File: src/rtl/bitmask_mem_pkg.sv
// Shared types for the bit-masked memory initiator.
//   state_e : controller FSM states
//   req_t   : one request-port command at the default widths
package bitmask_mem_pkg;

  localparam int DEF_ADDR_W = 3;
  localparam int DEF_DATA_W = 32;

  typedef enum logic [2:0] {
    ST_IDLE = 3'd0,
    ST_WR   = 3'd1,
    ST_RD   = 3'd2,
    ST_WAIT = 3'd3,
    ST_RSP  = 3'd4
  } state_e;

  typedef struct packed {
    logic                  wr;
    logic [DEF_ADDR_W-1:0] addr;
    logic [DEF_DATA_W-1:0] data;
    logic [DEF_DATA_W-1:0] mask;
  } req_t;

endpackage

File: src/rtl/bitmask_mem_initiator.sv
// Request-side controller for a bit-masked memory.
// Accepts masked-write / read commands, drives the memory pins, captures
// read data after READ_LAT cycles and returns a response. With VERIFY=1
// every write is followed by a readback that flags masked-bit mismatches.
//
// Ports
//   clk, rst                      : clock, async active-high reset
//   req_valid/req_ready           : command handshake
//   req_wr/req_addr/req_data/req_mask : command fields
//   rsp_valid/rsp_ready           : response handshake
//   rsp_data/rsp_err              : read word, verify mismatch
//   enb/wr/addr/data/masked       : memory control outputs
//   r_data                        : memory read data
//
// state   | meaning
// --------+-------------------------------------------------
// IDLE    | ready for a command
// WR      | one-cycle masked write strobe
// RD      | one-cycle read issue (command read or readback)
// WAIT    | READ_LAT cycles until r_data is valid
// RSP     | response held until rsp_ready
module bitmask_mem_initiator
  import bitmask_mem_pkg::*;
#(
  parameter int ADDR_W   = DEF_ADDR_W,
  parameter int DATA_W   = DEF_DATA_W,
  parameter int READ_LAT = 1,
  parameter bit VERIFY   = 1'b1
) (
  input  logic              clk,
  input  logic              rst,
  input  logic              req_valid,
  output logic              req_ready,
  input  logic              req_wr,
  input  logic [ADDR_W-1:0] req_addr,
  input  logic [DATA_W-1:0] req_data,
  input  logic [DATA_W-1:0] req_mask,
  output logic              rsp_valid,
  input  logic              rsp_ready,
  output logic [DATA_W-1:0] rsp_data,
  output logic              rsp_err,
  output logic              enb,
  output logic              wr,
  output logic [ADDR_W-1:0] addr,
  output logic [DATA_W-1:0] data,
  output logic [DATA_W-1:0] masked,
  input  logic [DATA_W-1:0] r_data
);

  localparam int CNT_W = $clog2(READ_LAT + 1);
  localparam logic [CNT_W-1:0] LAT_M1 = CNT_W'(READ_LAT - 1);

  typedef struct packed {
    logic              wr;
    logic [ADDR_W-1:0] addr;
    logic [DATA_W-1:0] data;
    logic [DATA_W-1:0] mask;
  } cmd_t;

  state_e            state_q, state_d;
  cmd_t              cmd_q, cmd_d;
  logic [CNT_W-1:0]  cnt_q, cnt_d;
  logic [DATA_W-1:0] rsp_data_q, rsp_data_d;
  logic              rsp_err_q, rsp_err_d;
  logic              req_ready_q, req_ready_d;
  logic              accept;

  assign accept = (state_q == ST_IDLE) && req_ready_q && req_valid;

  always_ff @(posedge clk or posedge rst) begin
    if (rst) begin
      state_q     <= ST_IDLE;
      cmd_q       <= '0;
      cnt_q       <= '0;
      rsp_data_q  <= '0;
      rsp_err_q   <= 1'b0;
      req_ready_q <= 1'b0;
    end else begin
      state_q     <= state_d;
      cmd_q       <= cmd_d;
      cnt_q       <= cnt_d;
      rsp_data_q  <= rsp_data_d;
      rsp_err_q   <= rsp_err_d;
      req_ready_q <= req_ready_d;
    end
  end

  always_comb begin
    state_d     = state_q;
    cmd_d       = cmd_q;
    cnt_d       = cnt_q;
    rsp_data_d  = rsp_data_q;
    rsp_err_d   = rsp_err_q;
    // Ready is registered: it is raised by the edge that leaves RSP (or any
    // idle edge) so a new command can be accepted on the following edge.
    req_ready_d = 1'b0;

    unique case (state_q)
      ST_IDLE: begin
        if (accept) begin
          cmd_d   = '{wr: req_wr, addr: req_addr, data: req_data, mask: req_mask};
          state_d = req_wr ? ST_WR : ST_RD;
        end else begin
          req_ready_d = 1'b1;
        end
      end
      ST_WR: begin
        if (VERIFY) begin
          state_d = ST_RD;
        end else begin
          state_d    = ST_RSP;
          rsp_data_d = '0;
          rsp_err_d  = 1'b0;
        end
      end
      ST_RD: begin
        state_d = ST_WAIT;
        cnt_d   = LAT_M1;
      end
      ST_WAIT: begin
        if (cnt_q == '0) begin
          state_d    = ST_RSP;
          rsp_data_d = r_data;
          // Only bits covered by the write mask are meaningful in a readback.
          rsp_err_d  = cmd_q.wr && (((r_data ^ cmd_q.data) & cmd_q.mask) != '0);
        end else begin
          cnt_d = cnt_q - CNT_W'(1);
        end
      end
      ST_RSP: begin
        if (rsp_ready) begin
          state_d     = ST_IDLE;
          req_ready_d = 1'b1;
        end
      end
      default: state_d = ST_IDLE;
    endcase
  end

  assign req_ready = req_ready_q;
  assign rsp_valid = (state_q == ST_RSP);
  assign rsp_data  = rsp_data_q;
  assign rsp_err   = rsp_err_q;
  assign enb       = (state_q == ST_WR) || (state_q == ST_RD);
  assign wr        = (state_q == ST_WR);
  assign addr      = cmd_q.addr;
  // Reads present a clean bus; elsewhere the latched write operands are held.
  assign data      = (state_q == ST_RD) ? '0 : cmd_q.data;
  assign masked    = (state_q == ST_RD) ? '0 : cmd_q.mask;

endmodule

File: config.mk
export PLATFORM = asap7
export DESIGN_NAME = bitmask_mem_initiator
export DESIGN_NICKNAME = d
export VERILOG_FILES = /design/src/rtl/bitmask_mem_pkg.sv /design/src/rtl/bitmask_mem_initiator.sv
export SDC_FILE = /design/constraint.sdc
export NUM_CORES = 1
export LEC_CHECK = 0
export BUFFER_PORTS_ARGS = -buffer_cell BUFx2_ASAP7_75t_R
export CELL_PAD_IN_SITES_DETAIL_PLACEMENT = 1
export CELL_PAD_IN_SITES_GLOBAL_PLACEMENT = 2
export CORE_ASPECT_RATIO = 0.7
export CORE_MARGIN = 1.2
export CORE_UTILIZATION = 33
export CORNER = TC
export CTS_CLUSTER_SIZE = 25
export DETAILED_ROUTE_END_ITERATION = 8
export PLACE_DENSITY = 0.81
export SYNTH_ARGS = -nofsm -noshare
export SYNTH_HDL_FRONTEND = slang
export SYNTH_SLANG_ARGS = --single-unit
File: constraint.sdc
# times in ps, capacitances in fF
create_clock -name clk -period 460 [get_ports clk]
set_input_delay 138 -clock clk [delete_from_list [all_inputs] [get_ports clk]]
set_output_delay 138 -clock clk [all_outputs]
set_load 1 [all_outputs]
File: asap7_excerpts/config.mk
# Some lines of asap7/config.mk
# The design's config.mk overrides what is set with ?=.
export DONT_USE_CELLS          = *x1p*_ASAP7* *xp*_ASAP7*
export DONT_USE_CELLS          += SDF* ICG*
export IO_PLACER_H             ?= M4
export IO_PLACER_V             ?= M5
export PLACE_DENSITY ?= 0.60
export MIN_ROUTING_LAYER       ?= M2
export MIN_CLK_ROUTING_LAYER   ?= M4
export MAX_ROUTING_LAYER       ?= M7
File: asap7_excerpts/tech.lef
# Some lines of asap7/lef/asap7_tech_1x_201209.lef
LAYER M1
  TYPE ROUTING ;
  DIRECTION VERTICAL ;
  PITCH 0.036 ;
  WIDTH 0.018 ;
END M1
LAYER M2
  TYPE ROUTING ;
  DIRECTION HORIZONTAL ;
  WIDTH 0.018 ;
  PITCH 0.045 0.036 ;
END M2
LAYER M3
  TYPE ROUTING ;
  DIRECTION VERTICAL ;
  PITCH 0.036 ;
  WIDTH 0.018 ;
END M3
LAYER M4
  TYPE ROUTING ;
  DIRECTION HORIZONTAL ;
  PITCH 0.048 ;
  WIDTH 0.024 ;
END M4
LAYER M5
  TYPE ROUTING ;
  DIRECTION VERTICAL ;
  PITCH 0.048 ;
  WIDTH 0.024 ;
END M5
LAYER M6
  TYPE ROUTING ;
  DIRECTION HORIZONTAL ;
  PITCH 0.064 ;
  WIDTH 0.032 ;
END M6
LAYER M7
  TYPE ROUTING ;
  DIRECTION VERTICAL ;
  PITCH 0.064 ;
  WIDTH 0.032 ;
  TYPE ROUTING ;
  DIRECTION VERTICAL ;
END M7
# Some lines of asap7/lef/asap7sc7p5t_28_R_1x_220121a.lef
SITE asap7sc7p5t
  CLASS CORE ;
  SIZE 0.054 BY 0.270 ;
END asap7sc7p5t
File: asap7_excerpts/setRC.tcl
# Some lines of asap7/setRC.tcl
# Resistance in kohm and capacitance in fF, per um of wire. Final timing uses extracted values instead.
set_layer_rc -layer M2 -resistance 4.62311E-02 -capacitance 1.84542E-01
set_layer_rc -layer M3 -resistance 3.63251E-02 -capacitance 1.53955E-01
set_layer_rc -layer M4 -resistance 2.03083E-02 -capacitance 1.89434E-01
set_layer_rc -layer M5 -resistance 1.93005E-02 -capacitance 1.71593E-01
set_layer_rc -layer M6 -resistance 1.18619E-02 -capacitance 1.76146E-01
set_layer_rc -layer M7 -resistance 1.25311E-02 -capacitance 1.47030E-01
set_wire_rc -signal -resistance 3.23151E-02 -capacitance 1.73323E-01
set_wire_rc -clock -resistance 5.13971E-02 -capacitance 1.44549E-01
File: asap7_excerpts/cells.lib
/* Parts of the Liberty data used for synthesis and timing (excerpt, values as in the source).
   Cells: for some kinds of gate, the type with the most total area after synthesis of run 1. It
   also covers part of the worst setup path after synthesis of run 1. Some of that path's arcs have
   their delay table, in full. Further tables are examples, with their first few index points only.
   All files have the units and conditions of the first. Other cells, attributes and tables are
   omitted. */
/* asap7/lib/NLDM/asap7sc7p5t_INVBUF_RVT_TT_nldm_220122.lib.gz */
library (asap7sc7p5t_INVBUF_RVT_TT_nldm_211120) {
  delay_model : table_lookup;
  capacitive_load_unit (1,ff);
  leakage_power_unit : "1pW";
  time_unit : "1ps";
  voltage_unit : "1V";
  input_threshold_pct_fall : 50;
  input_threshold_pct_rise : 50;
  nom_temperature : 25;
  nom_voltage : 0.7;
  output_threshold_pct_fall : 50;
  output_threshold_pct_rise : 50;
  slew_lower_threshold_pct_fall : 10;
  slew_lower_threshold_pct_rise : 10;
  slew_upper_threshold_pct_fall : 90;
  slew_upper_threshold_pct_rise : 90;
  operating_conditions (PVT_0P7V_25C) {
    process : 1;
    temperature : 25;
    voltage : 0.7;
  }
  lu_table_template (delay_template_7x7_x1) {
    variable_1 : input_net_transition;
    variable_2 : total_output_net_capacitance;
  }
  cell (BUFx2_ASAP7_75t_R) {
    area : 0.0729;
    pin (Y) {
      direction : output;
      function : "A";
      timing () {
        related_pin : "A";
        timing_sense : positive_unate;
        timing_type : combinational;
        cell_rise (delay_template_7x7_x1) {
          index_1 ("5, 10, 20, 40, 80, 160, 320");
          index_2 ("1.44, 2.88, 5.76, 11.52, 23.04, 46.08, 92.16");
          values ( \
            "17.1391, 20.4947, 26.5415, 38.1179, 60.9729, 106.576, 197.685", \
            "18.9382, 22.2233, 28.3809, 39.8884, 62.7182, 108.327, 199.436", \
            "22.2077, 25.515, 31.5351, 43.0399, 65.9169, 111.526, 202.637", \
            "27.6291, 31.04, 37.1229, 48.6769, 71.4952, 117.088, 208.215", \
            "34.9755, 38.488, 44.615, 56.2311, 79.1033, 124.755, 215.846", \
            "44.65, 48.4698, 54.6971, 66.3408, 89.2373, 135.164, 226.117", \
            "56.8816, 61.3067, 67.9985, 79.7046, 102.412, 148.057, 239.265" \
          );
        }
      }
    }
    pin (A) {
      direction : input;
      capacitance : 0.534279;
    }
  }
}
/* asap7/lib/NLDM/asap7sc7p5t_OA_RVT_TT_nldm_211120.lib.gz */
library (asap7sc7p5t_OA_RVT_TT_nldm_211120) {
  cell (OA21x2_ASAP7_75t_R) {
    area : 0.10206;
    leakage_power () {
      value : 177.822;
    }
    pin (Y) {
      direction : output;
      function : "(A1 * B) + (A2 * B)";
    }
    pin (A1) {
      direction : input;
      capacitance : 0.554684;
    }
    pin (A2) {
      direction : input;
      capacitance : 0.584891;
    }
    pin (B) {
      direction : input;
      capacitance : 0.572654;
    }
  }
}
/* asap7/lib/NLDM/asap7sc7p5t_SEQ_RVT_TT_nldm_220123.lib */
library (asap7sc7p5t_SEQ_RVT_TT_nldm_220123) {
  lu_table_template (delay_template_7x7) {
    variable_1 : input_net_transition;
    variable_2 : total_output_net_capacitance;
  }
  power_lut_template (passive_power_template_7x1) {
    variable_1 : input_transition_time;
  }
  cell (DFFASRHQNx1_ASAP7_75t_R) {
    area : 0.37908;
    leakage_power () {
      value : 288.555;
    }
    pin (QN) {
      direction : output;
      function : "IQN";
      timing () {
        related_pin : "CLK";
        timing_sense : non_unate;
        timing_type : rising_edge;
        cell_fall (delay_template_7x7) {
          index_1 ("5, 10, 20, 40, 80, 160, 320");
          index_2 ("0.72, 1.44, 2.88, 5.76, 11.52, 23.04, 46.08");
          values ( \
            "52.3163, 58.133, 67.2161, 80.6453, 102.26, 141.037, 216.121", \
            "54.0278, 59.8579, 68.9454, 82.3745, 103.994, 142.767, 217.848", \
            "57.3852, 63.2169, 72.3062, 85.7377, 107.359, 146.133, 221.215", \
            "63.0432, 68.8819, 77.9739, 91.4094, 113.046, 151.79, 226.828", \
            "71.2421, 77.1001, 86.1947, 99.6339, 121.274, 160.028, 235.072", \
            "82.509, 88.3227, 97.4044, 110.844, 132.466, 171.227, 246.26", \
            "97.6352, 103.419, 112.47, 125.896, 147.549, 186.348, 261.403" \
          );
        }
      }
    }
    pin (CLK) {
      direction : input;
      capacitance : 0.462899;
      internal_power () {
        when : "(!D * !RESETN * !SETN * !QN)";
        rise_power (passive_power_template_7x1) {
          index_1 ("5, 10");
          values ( \
            "0.267014, 0.264108" \
          );
        }
      }
    }
    pin (D) {
      direction : input;
      capacitance : 0.561679;
    }
    pin (RESETN) {
      direction : input;
      capacitance : 0.73979;
    }
    pin (SETN) {
      direction : input;
      capacitance : 1.07945;
    }
    ff (IQN,IQNN) {
      clear : "!SETN";
      clocked_on : "CLK";
      next_state : "!D";
      preset : "!RESETN";
    }
  }
}
/* asap7/lib/NLDM/asap7sc7p5t_SIMPLE_RVT_TT_nldm_211120.lib.gz */
library (asap7sc7p5t_SIMPLE_RVT_TT_nldm_211120) {
  lu_table_template (delay_template_7x7_x1) {
    variable_1 : input_net_transition;
    variable_2 : total_output_net_capacitance;
  }
  cell (AND3x1_ASAP7_75t_R) {
    area : 0.08748;
    pin (Y) {
      direction : output;
      function : "(A * B * C)";
      timing () {
        related_pin : "B";
        timing_sense : positive_unate;
        timing_type : combinational;
        cell_rise (delay_template_7x7_x1) {
          index_1 ("5, 10, 20, 40, 80, 160, 320");
          index_2 ("0.72, 1.44, 2.88, 5.76, 11.52, 23.04, 46.08");
          values ( \
            "22.9573, 26.7061, 33.1734, 44.982, 67.8443, 113.285, 204.001", \
            "24.1001, 27.8392, 34.2918, 46.1185, 68.9829, 114.424, 205.138", \
            "26.3619, 30.0796, 36.5231, 48.3377, 71.2109, 116.645, 207.375", \
            "30.2558, 34.1009, 40.6426, 52.5282, 75.4107, 120.863, 211.598", \
            "36.0929, 39.9638, 46.6283, 58.6928, 81.8073, 127.282, 218.033", \
            "44.0733, 48.1499, 54.9234, 67.0659, 90.2441, 136.11, 226.82", \
            "55.2132, 59.7234, 66.812, 79.244, 102.313, 148.075, 239.221" \
          );
        }
      }
    }
    pin (A) {
      direction : input;
      capacitance : 0.589755;
    }
    pin (B) {
      direction : input;
      capacitance : 0.553015;
    }
    pin (C) {
      direction : input;
      capacitance : 0.55229;
    }
  }
  cell (NAND2x1_ASAP7_75t_R) {
    area : 0.08748;
    leakage_power () {
      value : 91.2355;
    }
    pin (Y) {
      direction : output;
      function : "(!A) + (!B)";
    }
    pin (A) {
      direction : input;
      capacitance : 0.990183;
    }
    pin (B) {
      direction : input;
      capacitance : 0.990331;
    }
  }
}
* Use of the excerpt's cells after synthesis of run 1
Instances and area:
- DFFASRHQNx1 | count 105, area of all instances 39.803 um^2
- OA21x2 | count 102, area of all instances 10.410 um^2
- NAND2x1 | count 103, area of all instances 9.010 um^2
- BUFx2 | count 17, area of all instances 1.239 um^2
- AND3x1 | count 3, area of all instances 0.262 um^2
- types not in the excerpt (16) | count 188, area of all instances 18.575 um^2
- all cells | count 518, area of all instances 79.301 um^2

* Worst setup path after synthesis of run 1, arc by arc
No wires, ideal clock.
Launch: path type reg-to-output, clock arrival at the launching flip-flop 0.0 ps
Arcs:
- DFFASRHQNx1 | arc CLK to QN, edge in and out rise to fall, input slew 0.0 ps, output load 4.21 fF, arc delay 71.7 ps, output arrival 71.7 ps
- INVx1 | arc A to Y, edge in and out fall to rise, input slew 46.6 ps, output load 0.55 fF, arc delay 15.3 ps, output arrival 87.0 ps
- AND3x1 | arc B to Y, edge in and out rise to rise, input slew 17.2 ps, output load 1.07 fF, arc delay 27.5 ps, output arrival 114.6 ps
- BUFx2 | arc A to Y, edge in and out rise to rise, input slew 16.4 ps, output load 7.24 fF, arc delay 33.3 ps, output arrival 147.9 ps
- BUFx2 | arc A to Y, edge in and out rise to rise, input slew 35.3 ps, output load 10.17 fF, arc delay 44.7 ps, output arrival 192.6 ps
- NOR2x1 | arc B to Y, edge in and out rise to fall, input slew 48.2 ps, output load 1.00 fF, arc delay 18.1 ps, output arrival 210.6 ps
End of the path: data arrival time 210.6 ps, data required time 322.0 ps, path slack 111.4 ps

==> results of run 1 <==
[area by class of cell]
cell class | instances | area, um2 | share of cell area
clock buffers | 12 | 1.27 | 0.0125
clock inverters | 4 | 0.321 | 0.00316
inverters | 44 | 1.97 | 0.0194
multi-input cells | 335 | 34.2 | 0.337
flip-flops and latches | 105 | 39.8 | 0.392
well taps | 94 | 2.74 | 0.0270
tie cells | 105 | 4.59 | 0.0453
repair buffers | 218 | 16.5 | 0.163
[metal layers]
| layer | part of all wire | routed length [um] |
|---|---|---|
| M2 | 0.40 | 829 |
| M3 | 0.42 | 880 |
| M4 | 0.14 | 285 |
| M5 | 0.042 | 88 |
| M7 | 0 | 0 |
| M6 | 0 | 0 |
[flip-flops by register name, summed over array words and instances, names as in the netlist]
signal     flops
addr           3
rsp_err        1
cmd_q         65
req_ready      1
rsp_data      32
state_q        3
[cell usage after synthesis (all sizes together)]
library cell / instances
NOR2: 66
AND4: 1
INV: 44
OA211: 1
AO22: 1
OR3: 2
BUF: 33
OR2: 2
DFFASRHQN: 105
TIEHI: 1
XOR2: 32
OA21: 102
AND3: 3
OAI22: 16
NAND2: 103
OR4: 6
[logic make-up after synthesis]
| group | Yosys count | share of synthesized area |
|---|---|---|
| flops | 105 | 0.502 |
| buf+inv | 77 | 0.0658 |
| xor+xnor | 32 | 0.0647 |
| other cells | 1 | 0.000552 |
| compound gates | 120 | 0.164 |
| simple gates | 183 | 0.203 |
[final timing paths]
check,end,slack [ps],cells after the start
max,masked[22],20,4
min,rsp_data[7],69,2
max reg2reg,cmd_q[30],123,6
min reg2reg,rsp_data[7],69,2
max in group asynchronous,rsp_data[24],247,3
min in group asynchronous,cmd_q[8],86,2
[power breakdown]
| part | leakage (nW) | internal (mW) | switching (mW) | total (mW) |
|---|---|---|---|---|
| Combinational | 44.1 | 0.495 | 0.379 | 0.874 |
| Clock | 1.88 | 0.0529 | 0.0905 | 0.143 |
| Sequential | 19.8 | 0.473 | 0.150 | 0.622 |
[worst max-delay path: cells and delay by family, from the launching register on]
| kind | cells | cell delay (ps) |
|---|---|---|
| buf+inv | 2 | 62 |
| flops | 1 | 85 |
| simple gates | 2 | 69 |
[stage by stage]
step                instance area, um2  utilization  power [mW]  setup slack, ps  cells
floorplan                         83.8            -        1.24             42.5    622
global placement                  99.4        0.424        1.50             87.5    897
detailed placement                99.4        0.424        1.51             82.9    897
global route                       101        0.433        1.72             2.78    917
CTS                                101        0.431        1.65             1.38    913
finish                             101        0.433        1.64             20.1    917
[what timing repair did]
item / 4_1_cts / 5_1_grt
setup buffers: 0 / 4
resized for setup: 0 / 2
endpoints found under the setup margin: 0 / 44
==> results.md, run 1 <==
Placement:
- Input and output buffers added on the ports amount to ~210.
- Once detailed placement completed, the half-perimeter wirelength came to ~1600 um.
- The global placer's final weighted congestion is 0.561.

Power:
- The maximum VDD drop is 4400 uV.
- The ratio of total power to cell area is ~16,000 nW/um2.
- The leakage component of the power is approximately 66 nW.

CTS:
- The maximum level of the CTS H-tree is 3.
- The hold buffer count at CTS is 0.
- The clock latency at the later pin of the worst-skew pair is a little under 70 ps.
- The CTS clock-pin slew for the worst setup and hold paths is 31 ps.
- The clock tree root buffer cell is BUFx4_ASAP7_75t_R.
- The largest buffer count on any clock path is 2.
- TritonCTS created 9 clock buffers.
- The number of sinks handled by clock tree synthesis is approximately 110.
- TritonCTS built the clock tree.

Worst setup path:
- The critical path is of the reg -> out type.
- The data arrival time of the worst path is approximately 300 ps.
- The critical path data required time is around 320 ps.
- The worst register-to-register path begins at state_q[1].
- STA classifies the critical path endpoint as an output pin.
- The cell with the biggest individual delay on the critical path is DFFASRHQNx1_ASAP7_75t_R.
- In this design, the stage delay of the slowest critical-path cell is around 85 ps.
- The signal on the critical path passes through AND3x1 > BUFx16f > NOR2x1 > BUFx2.
- In this run the worst path has a maximum fanout of 59.
- The worst setup path startpoint is state_q[2].
- The startpoint type of the worst setup path is a flop.

Global routing:
- The M4 usage is 0.0506.
- In the global route stage, M2 resource usage came out at 0.175.
- The residual overflow from global routing is 0.
- Entering global routing, the biggest net connects between 70 and 80 pins.
- The global-route layer with the greatest usage is M2.
- The global-route usage over all layers is 0.0783.
- The via count of the first global-routing pass is around 5,700.
- The wire length of the first global-routing pass is roughly 3100 um.
- In the global route stage, M3 resource usage came out at 0.140.

STA:
- Timing would allow up to ~2300 MHz.
- Adding up every negative setup slack in the final design gives 0 ps.
- The slew at the pin with the worst max-slew slack is 190 ps.
- The final count of pins violating max slew is 0.
- The headroom to the max-slew limit is 0.405.
- The minimum period implied by the final worst setup slack is 440 ps.
- The clock tree skew after final layout is between 4 and 5 ps.
- Setup violations remaining at the end of the flow were counted as 0.
- Setup repair after global routing left no endpoint under its margin.
- Final hold analysis gives a worst-case slack of 69.1 ps.
- The share of the clock period used by the worst path is 0.956.
- The number of failing hold endpoints at the final stage is 0.

Yosys:
- The synthesis-stage register bit count is between 100 and 150.
- In the post-synthesis netlist, the biggest area contributors are DFFASRHQNx1_ASAP7_75t_R (50%), OA21x2_ASAP7_75t_R (13%), NAND2x1_ASAP7_75t_R (11%), NOR2x1_ASAP7_75t_R (7.3%), XOR2x2_ASAP7_75t_R (6.5%).
- The share of the Yosys chip area taken by registers is 0.502.
- DFFASRHQNx1_ASAP7_75t_R takes more of the synthesized area than any other cell.
- The post-synthesis area per instance is 0.153 um2.
- The proportion of netlist area held by the largest area contributor is 0.502.
- For this run, the number of Yosys warnings is 1.
- Summing every instance area after synthesis gives between 70 and 80 um2.
- The cell count after synthesis is 518.
- The number of different library cells used by synthesis comes to 21.

Route:
- In the routed design, unresolved DRC markers number 0.
- Summing over every cut layer, the via total after detailed routing is between 5,000 and 6,000.
- For this block, the initial DRC count from the detailed router was 84.
- In the routed layout, each cell is associated on average with a via count of about 6.3.
- After detailed routing, the average wire length per cell comes to 2.27 um.
- The pre-antenna-repair detailed-routing pass consisted of 4 iterations.
- In this run the remaining antenna-violating nets after routing total 0.
- The wire length after detailed routing is 2080 um.

Cells and area:
- The most common cell after layout, fill and taps aside is BUFx2_ASAP7_75t_R.
- The area growth from synthesis to layout is 27.9%.
- 0 antenna diodes ended up in the layout.
- Leaving out fill and tap cells, the most frequent cells in the layout are BUFx2_ASAP7_75t_R (209), DFFASRHQNx1_ASAP7_75t_R (105), TIEHIx1_ASAP7_75t_R (105).
- The share of post-route cells with drive strength above 1 is 0.453.
- After filler insertion, the fill cell instance count of the layout stands at between 1,500 and 2,000.
- At the end of the flow, the number of nets in the layout was 922.

Run:
- The tool flagged a number of max-cap violations equal to 0.

Floorplanning:
- In this run the standard cell core region covers about 230 um2.
- The floorplan step set the die height to about 15 um.
- The initial core utilization is 0.338.
- The die covers roughly 320 um2.
- The number of placed I/O pins is roughly 210.
- Row generation in the floorplan step produced 47 rows.
- The die is ~21 um wide.

Hold path:
- The worst min-delay path class is reg -> reg.
- The worst hold path begins at rsp_data[7].

Outcome:
- The run finished with clean final reports.
No activity file was read; power rests on OpenSTA's default activity.
==> inputs of run 2 (changes only) <==
Settings changed: CELL_PAD_IN_SITES_DETAIL_PLACEMENT 1 to not set, CELL_PAD_IN_SITES_GLOBAL_PLACEMENT 2 to not set, CORE_UTILIZATION 33 to 52, PLACE_DENSITY 0.81 to 0.82.
==> results.md, run 2 (synthesized netlist as in run 1, its figures left out) <==
Outcome:
- The flow ran to the end, and the final reports show no timing, DRC or antenna violations.

Cells and area:
- The library cells used most frequently in the layout, excluding fill and tap cells, are BUFx2_ASAP7_75t_R (208), DFFASRHQNx1_ASAP7_75t_R (105), TIEHIx1_ASAP7_75t_R (105).
- The final-layout fill cell count is 777.
- In the final layout, flip-flops and latches occupy about 40 um2.
- The summed area of non-filler cells in the final layout is approximately 100 um2.
- The multi-input combinational cell area is between 30 and 40 um2.
- The area growth from synthesis to layout is 27.4%.
- More flip-flops sit in one register than any other, and that register is cmd_q.
- The most common cell after layout, fill and taps aside is BUFx2_ASAP7_75t_R.
- The number of antenna diodes is 0.
- The register with the most flip-flops in the layout has 65 of them.
- In the final design database the tool counted ~900 nets.
- In the final layout, the share of cells above drive strength 1 is 0.454.

STA:
- The headroom to the max-slew limit is 0.345.
- The minimum period implied by the final worst setup slack is approximately 450 ps.
- The clock arrives with between 4 and 5 ps of skew.
- After routing, the total negative slack on setup checks comes to 0 ps.
- Timing would allow up to around 2200 MHz.
- The worst path meets setup with about 9 ps of slack.
- The share of the clock period used by the worst path is 0.980.
- The final count of pins violating max slew is 0.
- The number of failing hold endpoints at the final stage is 0.
- The slew at the pin with the worst max-slew slack is roughly 210 ps.
- The final count of negative-setup-slack endpoints is 0.

Floorplanning:
- The number of core rows is 37.
- The floorplan step set the die width to between 15 and 20 um.
- The height of the die is 12.7 um.
- The total area inside the core boundary comes to ~150 um2.
- The full die area is between 200 and 250 um2.
- For this configuration, the core starts out at a cell density of 0.540.
- For this design the top-level I/O count stands at between 200 and 250.

Global routing:
- The global routing M2 resource utilization is 0.245.
- In this run the most used layer during global routing was M2.
- For this run, global-route usage on M4 was measured as 0.0668.
- The first global-routing pass estimated around 2900 um of wire.
- The residual overflow from global routing is 0.
- In the global route stage, M3 resource usage came out at 0.172.
- Entering global routing, the biggest net connects 77 pins.
- The global-route usage over all layers is 0.104.
- The via count of the first global-routing pass is between 5,000 and 6,000.

Worst setup path:
- In this run the critical register-to-register path is launched from state_q[1].
- The largest single stage delay on the critical path is approximately 79 ps.
- The worst register-to-register path has a depth of 6.
- The critical path data required time is between 300 and 400 ps.
- The worst setup path is launched from a flop.
- Among cell families on the critical path, the largest total delay comes from buffers and inverters.
- The worst setup path startpoint is state_q[1].
- The signal on the critical path passes through INVx1 > AND3x1 > BUFx6f > NOR2x1 > BUFx2.
- The type of the worst setup path is reg -> out.
- The worst path buffer plus inverter count is 3.
- The worst setup path is captured at an output pin.
- The data arrival time of the worst path is ~310 ps.
- The critical path crosses 5 cells after its start point.
- The cell with the biggest individual delay on the critical path is DFFASRHQNx1_ASAP7_75t_R.
- The end of the worst register-to-register path is cmd_q[59].
- The most critical setup path has its endpoint at masked[9].
- The peak fanout along the critical path is 35.
- Setup slack on the worst reg-to-reg path comes out at 112 ps.

Route:
- The initial detailed-routing violation count is 78.
- The iteration count of the initial detailed-routing pass is 4.
- Dividing the detail-routed via count by the number of cells gives 6.46.
- The number of vias in the routed layout is around 5,800.
- The remaining antenna violation count after routing is 0.
- Wires add up to approximately 1900 um.
- The routed length per placed instance is roughly 2.1 um.
- The number of remaining DRC errors is 0.

CTS:
- In this run, post-CTS repair resized a total of 0 instances.
- Clock tree synthesis inserted a total of 9 buffers.
- The hold buffer count at CTS is 0.
- The maximum level of the CTS H-tree is 3.
- The tree built by TritonCTS fans out to roughly 110 sinks.
- After clock tree synthesis, the clock-pin slew on the worst setup and hold paths is around 29 ps.
- The TritonCTS clock tree is built.
- The clock latency at the later pin of the worst-skew pair is roughly 67 ps.
- The clock tree root buffer cell is BUFx4_ASAP7_75t_R.
- The largest buffer count on any clock path is 2.

Placement:
- The placed instances occupy a cell area of between 90 and 100 um2.
- The global placer's final weighted congestion is ~0.56.
- Once detailed placement completed, the half-perimeter wirelength came to approximately 1500 um.
- Before CTS, the worst setup slack after placement is around 88 ps.
- The count of buffers inserted at the top-level ports is slightly above 200.

Power:
- Power spread over the standard cell area amounts to about 16,000 nW/um2.
- The maximum VDD drop is around 6600 uV.
- The overall power consumption is 1.65 mW.
- For this design the static power due to leakage is between 60 and 70 nW.

Hold path:
- The path class of the tightest hold or removal check is reg -> reg.

Run:
- The max-capacitance violation count is 0.
## run 2: cell count changes in the layout (fill, tap and decap cells not counted)
cell and delta:
BUFx8_ASAP7_75t_R +2, BUFx16f_ASAP7_75t_R -1, BUFx2_ASAP7_75t_R -1, BUFx3_ASAP7_75t_R +1, BUFx6f_ASAP7_75t_R +1, INVx3_ASAP7_75t_R -1, INVx5_ASAP7_75t_R -1, INVx6_ASAP7_75t_R +1
## run 2: power breakdown
group	leakage (nW)	switching (mW)	total, mW	internal (mW)
sequential	19.8	0.147	0.620	0.473
clock	2.23	0.0887	0.153	0.0645
combinational	43.7	0.386	0.878	0.493
## run 2: layer usage
layer	vias up	wire length, um
M7	-	0
M1	2133	-
M4	109	310
M3	468	786
M5	0	97
M2	3092	714
M6	0	0
## run 2: repair_timing
action,4_1_cts,5_1_grt
hold endpoints to repair,0,0
setup buffers,0,4
endpoints found under the setup margin,0,23
## run 2: final cells by class
cell class | count | area share
inverters | 44 | 0.0195
clock buffers | 13 | 0.0153
repair buffers | 219 | 0.163
clock inverters | 3 | 0.00260
tie cells | 105 | 0.0455
flip-flops and latches | 105 | 0.394
multi-input cells | 335 | 0.339
well taps | 74 | 0.0214
## run 2: worst register-to-register path: stages, from the launching register on
cell,delay [ps]
DFFASRHQNx1_ASAP7_75t_R,77
BUFx3_ASAP7_75t_R,27
NAND2x1_ASAP7_75t_R,19
OR4x1_ASAP7_75t_R,50
BUFx6f_ASAP7_75t_R,33
NAND2x1_ASAP7_75t_R,97
OA21x2_ASAP7_75t_R,27
## run 2: metrics by stage
stage | util | cells | hold slack (ps)
floorplan | - | 622 | 69.0
global placement | 0.674 | 878 | 70.3
detailed placement | 0.674 | 878 | 70.4
CTS | 0.686 | 894 | 69.4
global route | 0.688 | 898 | 69.9
finish | 0.688 | 898 | 69.4
## run 2: worst min-delay path by stage
stage	startpoint	end	slack, ps	cells after the start
after floorplan	addr[0]	addr[0]	69	2
after global placement	rsp_data[3]	rsp_data[3]	70	2
after detailed placement	rsp_data[9]	rsp_data[9]	70	2
after CTS	rsp_data[9]	rsp_data[9]	69	2
after global routing	rsp_data[19]	rsp_data[19]	70	2
final	rsp_data[20]	rsp_data[20]	69	2
==> inputs of run 3 (changes only) <==
Settings changed: REMOVE_ABC_BUFFERS set to 1.
==> results.md, run 3 (synthesized netlist as in run 1, its figures left out) <==
Route:
- The initial detailed-routing violation count is around 140.
- The wire length after detailed routing is 1830 um.
- In the routed design, unresolved DRC markers number 0.
- The remaining antenna violation count after routing is 0.
- The number of vias in the routed layout is between 5,000 and 6,000.
- Dividing the detail-routed wire length by the instance count gives 2.04 um.
- The number of vias per cell after detailed routing is approximately 6.5.
- The pre-antenna-repair detailed-routing pass consisted of 3 iterations.

STA:
- The top achievable clock speed is 2230 MHz.
- For the final routed database, the setup TNS stands at 0 ps.
- The slew at the pin with the worst max-slew slack is ~160 ps.
- Setup repair after global routing left no endpoint under its margin.
- The headroom to the max-slew limit is 0.492.
- Between clock sinks in the finished design, the worst skew comes to 5.00 ps.
- The worst path in the final design needs a cycle of 448 ps, including I/O delays and setup.
- The number of failing hold endpoints at the final stage came to 0.
- The final count of negative-setup-slack endpoints is 0.
- Final hold analysis gives a worst-case slack of just under 70 ps.
- The final count of pins violating max slew is 0.
- The share of the clock period used by the worst path is 0.973.

Worst setup path:
- The worst setup path startpoint is state_q[0].
- The data arrival time of the worst path is ~310 ps.
- The register-to-register setup slack is about 130 ps.
- The sort of element at the end of the critical path is an output pin.
- The startpoint of the worst register-to-register path is state_q[0].
- The critical path is of the reg -> out type.
- The family with the most delay on the worst path is flip-flops.
- At the worst endpoint, the required time is between 300 and 400 ps.
- The signal on the critical path passes through AND3x1 > BUFx6f > NOR2x1 > BUFx2.
- The count of cells along the worst register-to-register path is 5.
- The worst path buffer plus inverter count is 2.
- The critical path ends at data[18].
- On the worst path, the slowest cell contributes a delay of ~81 ps.
- The number of cells on the critical path is 4.
- The endpoint identified for the worst register-to-register timing path is cmd_q[38].
- STA classifies the critical path startpoint as a flop.
- The slowest stage of the critical path is the DFFASRHQNx1_ASAP7_75t_R cell.
- The peak fanout along the critical path is 38.

Cells and area:
- The number of flip-flops under the largest register name is 65.
- The area growth from synthesis to layout is 27.3%.
- Leaving out fill and tap cells, the most frequent cell in the layout is BUFx2_ASAP7_75t_R.
- The share of post-route cells with drive strength above 1 is 0.455.
- The layout net count is approximately 900.
- Excluding fillers, the count of instances in the completed layout stands at 900.
- The final core area utilization is 0.688.
- The top register by number of flip-flops is cmd_q.
- The top cell types in the final layout, fill and taps aside, are BUFx2_ASAP7_75t_R (210), DFFASRHQNx1_ASAP7_75t_R (105), TIEHIx1_ASAP7_75t_R (105).
- 0 antenna diodes ended up in the layout.

Power:
- The ratio of total power to cell area is ~16,000 nW/um2.
- In this run the static leakage power is 65.9 nW.
- The overall power consumption is 1.63 mW.
- The maximum VDD drop is about 4900 uV.

Global routing:
- For this run, global-route usage on M3 was measured as 0.170.
- M2 is the most crowded layer.
- For this run the aggregate overflow at the end of global routing stands at 0.
- The first global-routing pass estimated around 2800 um of wire.
- The maximum number of pins on one net before global-route repair is 44.
- The via count of the first global-routing pass came to 5,422.
- For this run, global-route usage on M4 was measured as 0.0611.
- The global-route usage over all layers is 0.100.
- In the global route stage, M2 resource usage came out at 0.238.

Hold path:
- The worst hold path depth is 2.
- The worst min-delay path class is reg -> reg.

Floorplanning:
- The die covers about 220 um2.
- The number of placed I/O pins is about 210.
- For this configuration, the core starts out at a cell density of 0.540.
- The horizontal extent of the die is ~17 um.
- The height of the die is 12.7 um.
- The number of core rows is 37.
- The region available for standard cell placement spans 147 um2.

Placement:
- The number of placed instances, taps included, is 881.
- The count of buffers inserted at the top-level ports is ~210.
- The post-detailed-placement half-perimeter wirelength is ~1400 um.
- The global placer's final weighted congestion is ~0.57.

CTS:
- The number of sinks handled by clock tree synthesis is 105.
- The TritonCTS clock tree is built.
- The CTS clock-pin slew for the worst setup and hold paths is ~29 ps.
- For the worst-skew pair, the clock arrives at the later sink with an insertion delay of approximately 66 ps.
- The maximum level of the CTS H-tree is 3.
- The largest buffer count on any clock path is 2.
- Clock tree synthesis inserted a total of 9 buffers.
- The hold buffer count at CTS is 0.
- The root buffer cell chosen for the clock tree is BUFx4_ASAP7_75t_R.

Outcome:
- The run finished with clean final reports.

Run:
- The max-capacitance violation count is 0.
## run 3: cell count changes in the layout (fill, tap and decap cells not counted), sizes merged
cell  previous run  this run
BUF            232       235
INV             47        46
## run 3: report_power, final
group / switching, mW / internal [mW]
registers: 0.144 / 0.473
clock network: 0.0839 / 0.0580
logic: 0.378 / 0.492
## run 3: routing by layer
layer	up-vias	part of all wire	wire length (um)
M1	2137	-	-
M7	-	0	0
M6	0	0	0
M3	460	0.42	767
M4	103	0.16	292
M2	3119	0.37	682
M5	0	0.050	91
## run 3: area by class of cell
type / count / area [um2]
inverters: 44 / 1.97
clock inverters: 2 / 0.146
tie cells: 105 / 4.59
multi-input cells: 335 / 34.2
clock buffers: 14 / 1.49
fillers: 765 / 45.8
well taps: 74 / 2.16
repair buffers: 221 / 16.6
flip-flops and latches: 105 / 39.8
## run 3: how the worst min path moves through the flow
stage                         endpoint         start
final                     rsp_data[27]  rsp_data[27]
after global routing      rsp_data[27]  rsp_data[27]
after CTS                  rsp_data[4]   rsp_data[4]
after detailed placement  rsp_data[27]  rsp_data[27]
after global placement         addr[2]       addr[2]
after floorplan                addr[0]       addr[0]
## run 3: worst min-delay path: cells and delay by family, from the launching register on
kind               cells  cell delay [ps]
and+or+nand+nor        1               11
DFF                    1               61
AOI/OAI and AO/OA      1               16
## run 3: repair_timing
action | in CTS | in global routing
endpoints found under the hold margin | 0 | 0
setup endpoints to repair | 0 | 47
resized for setup | 0 | 1
setup buffers | 0 | 3
## run 3: per-stage QoR
stage,setup slack [ps],cell area [um2]
after detailed placement,80.3,99.0
after global placement,87.6,99.0
final,12.4,101
after global routing,9.92,101
after CTS,1.43,101
after floorplan,-243,80.6
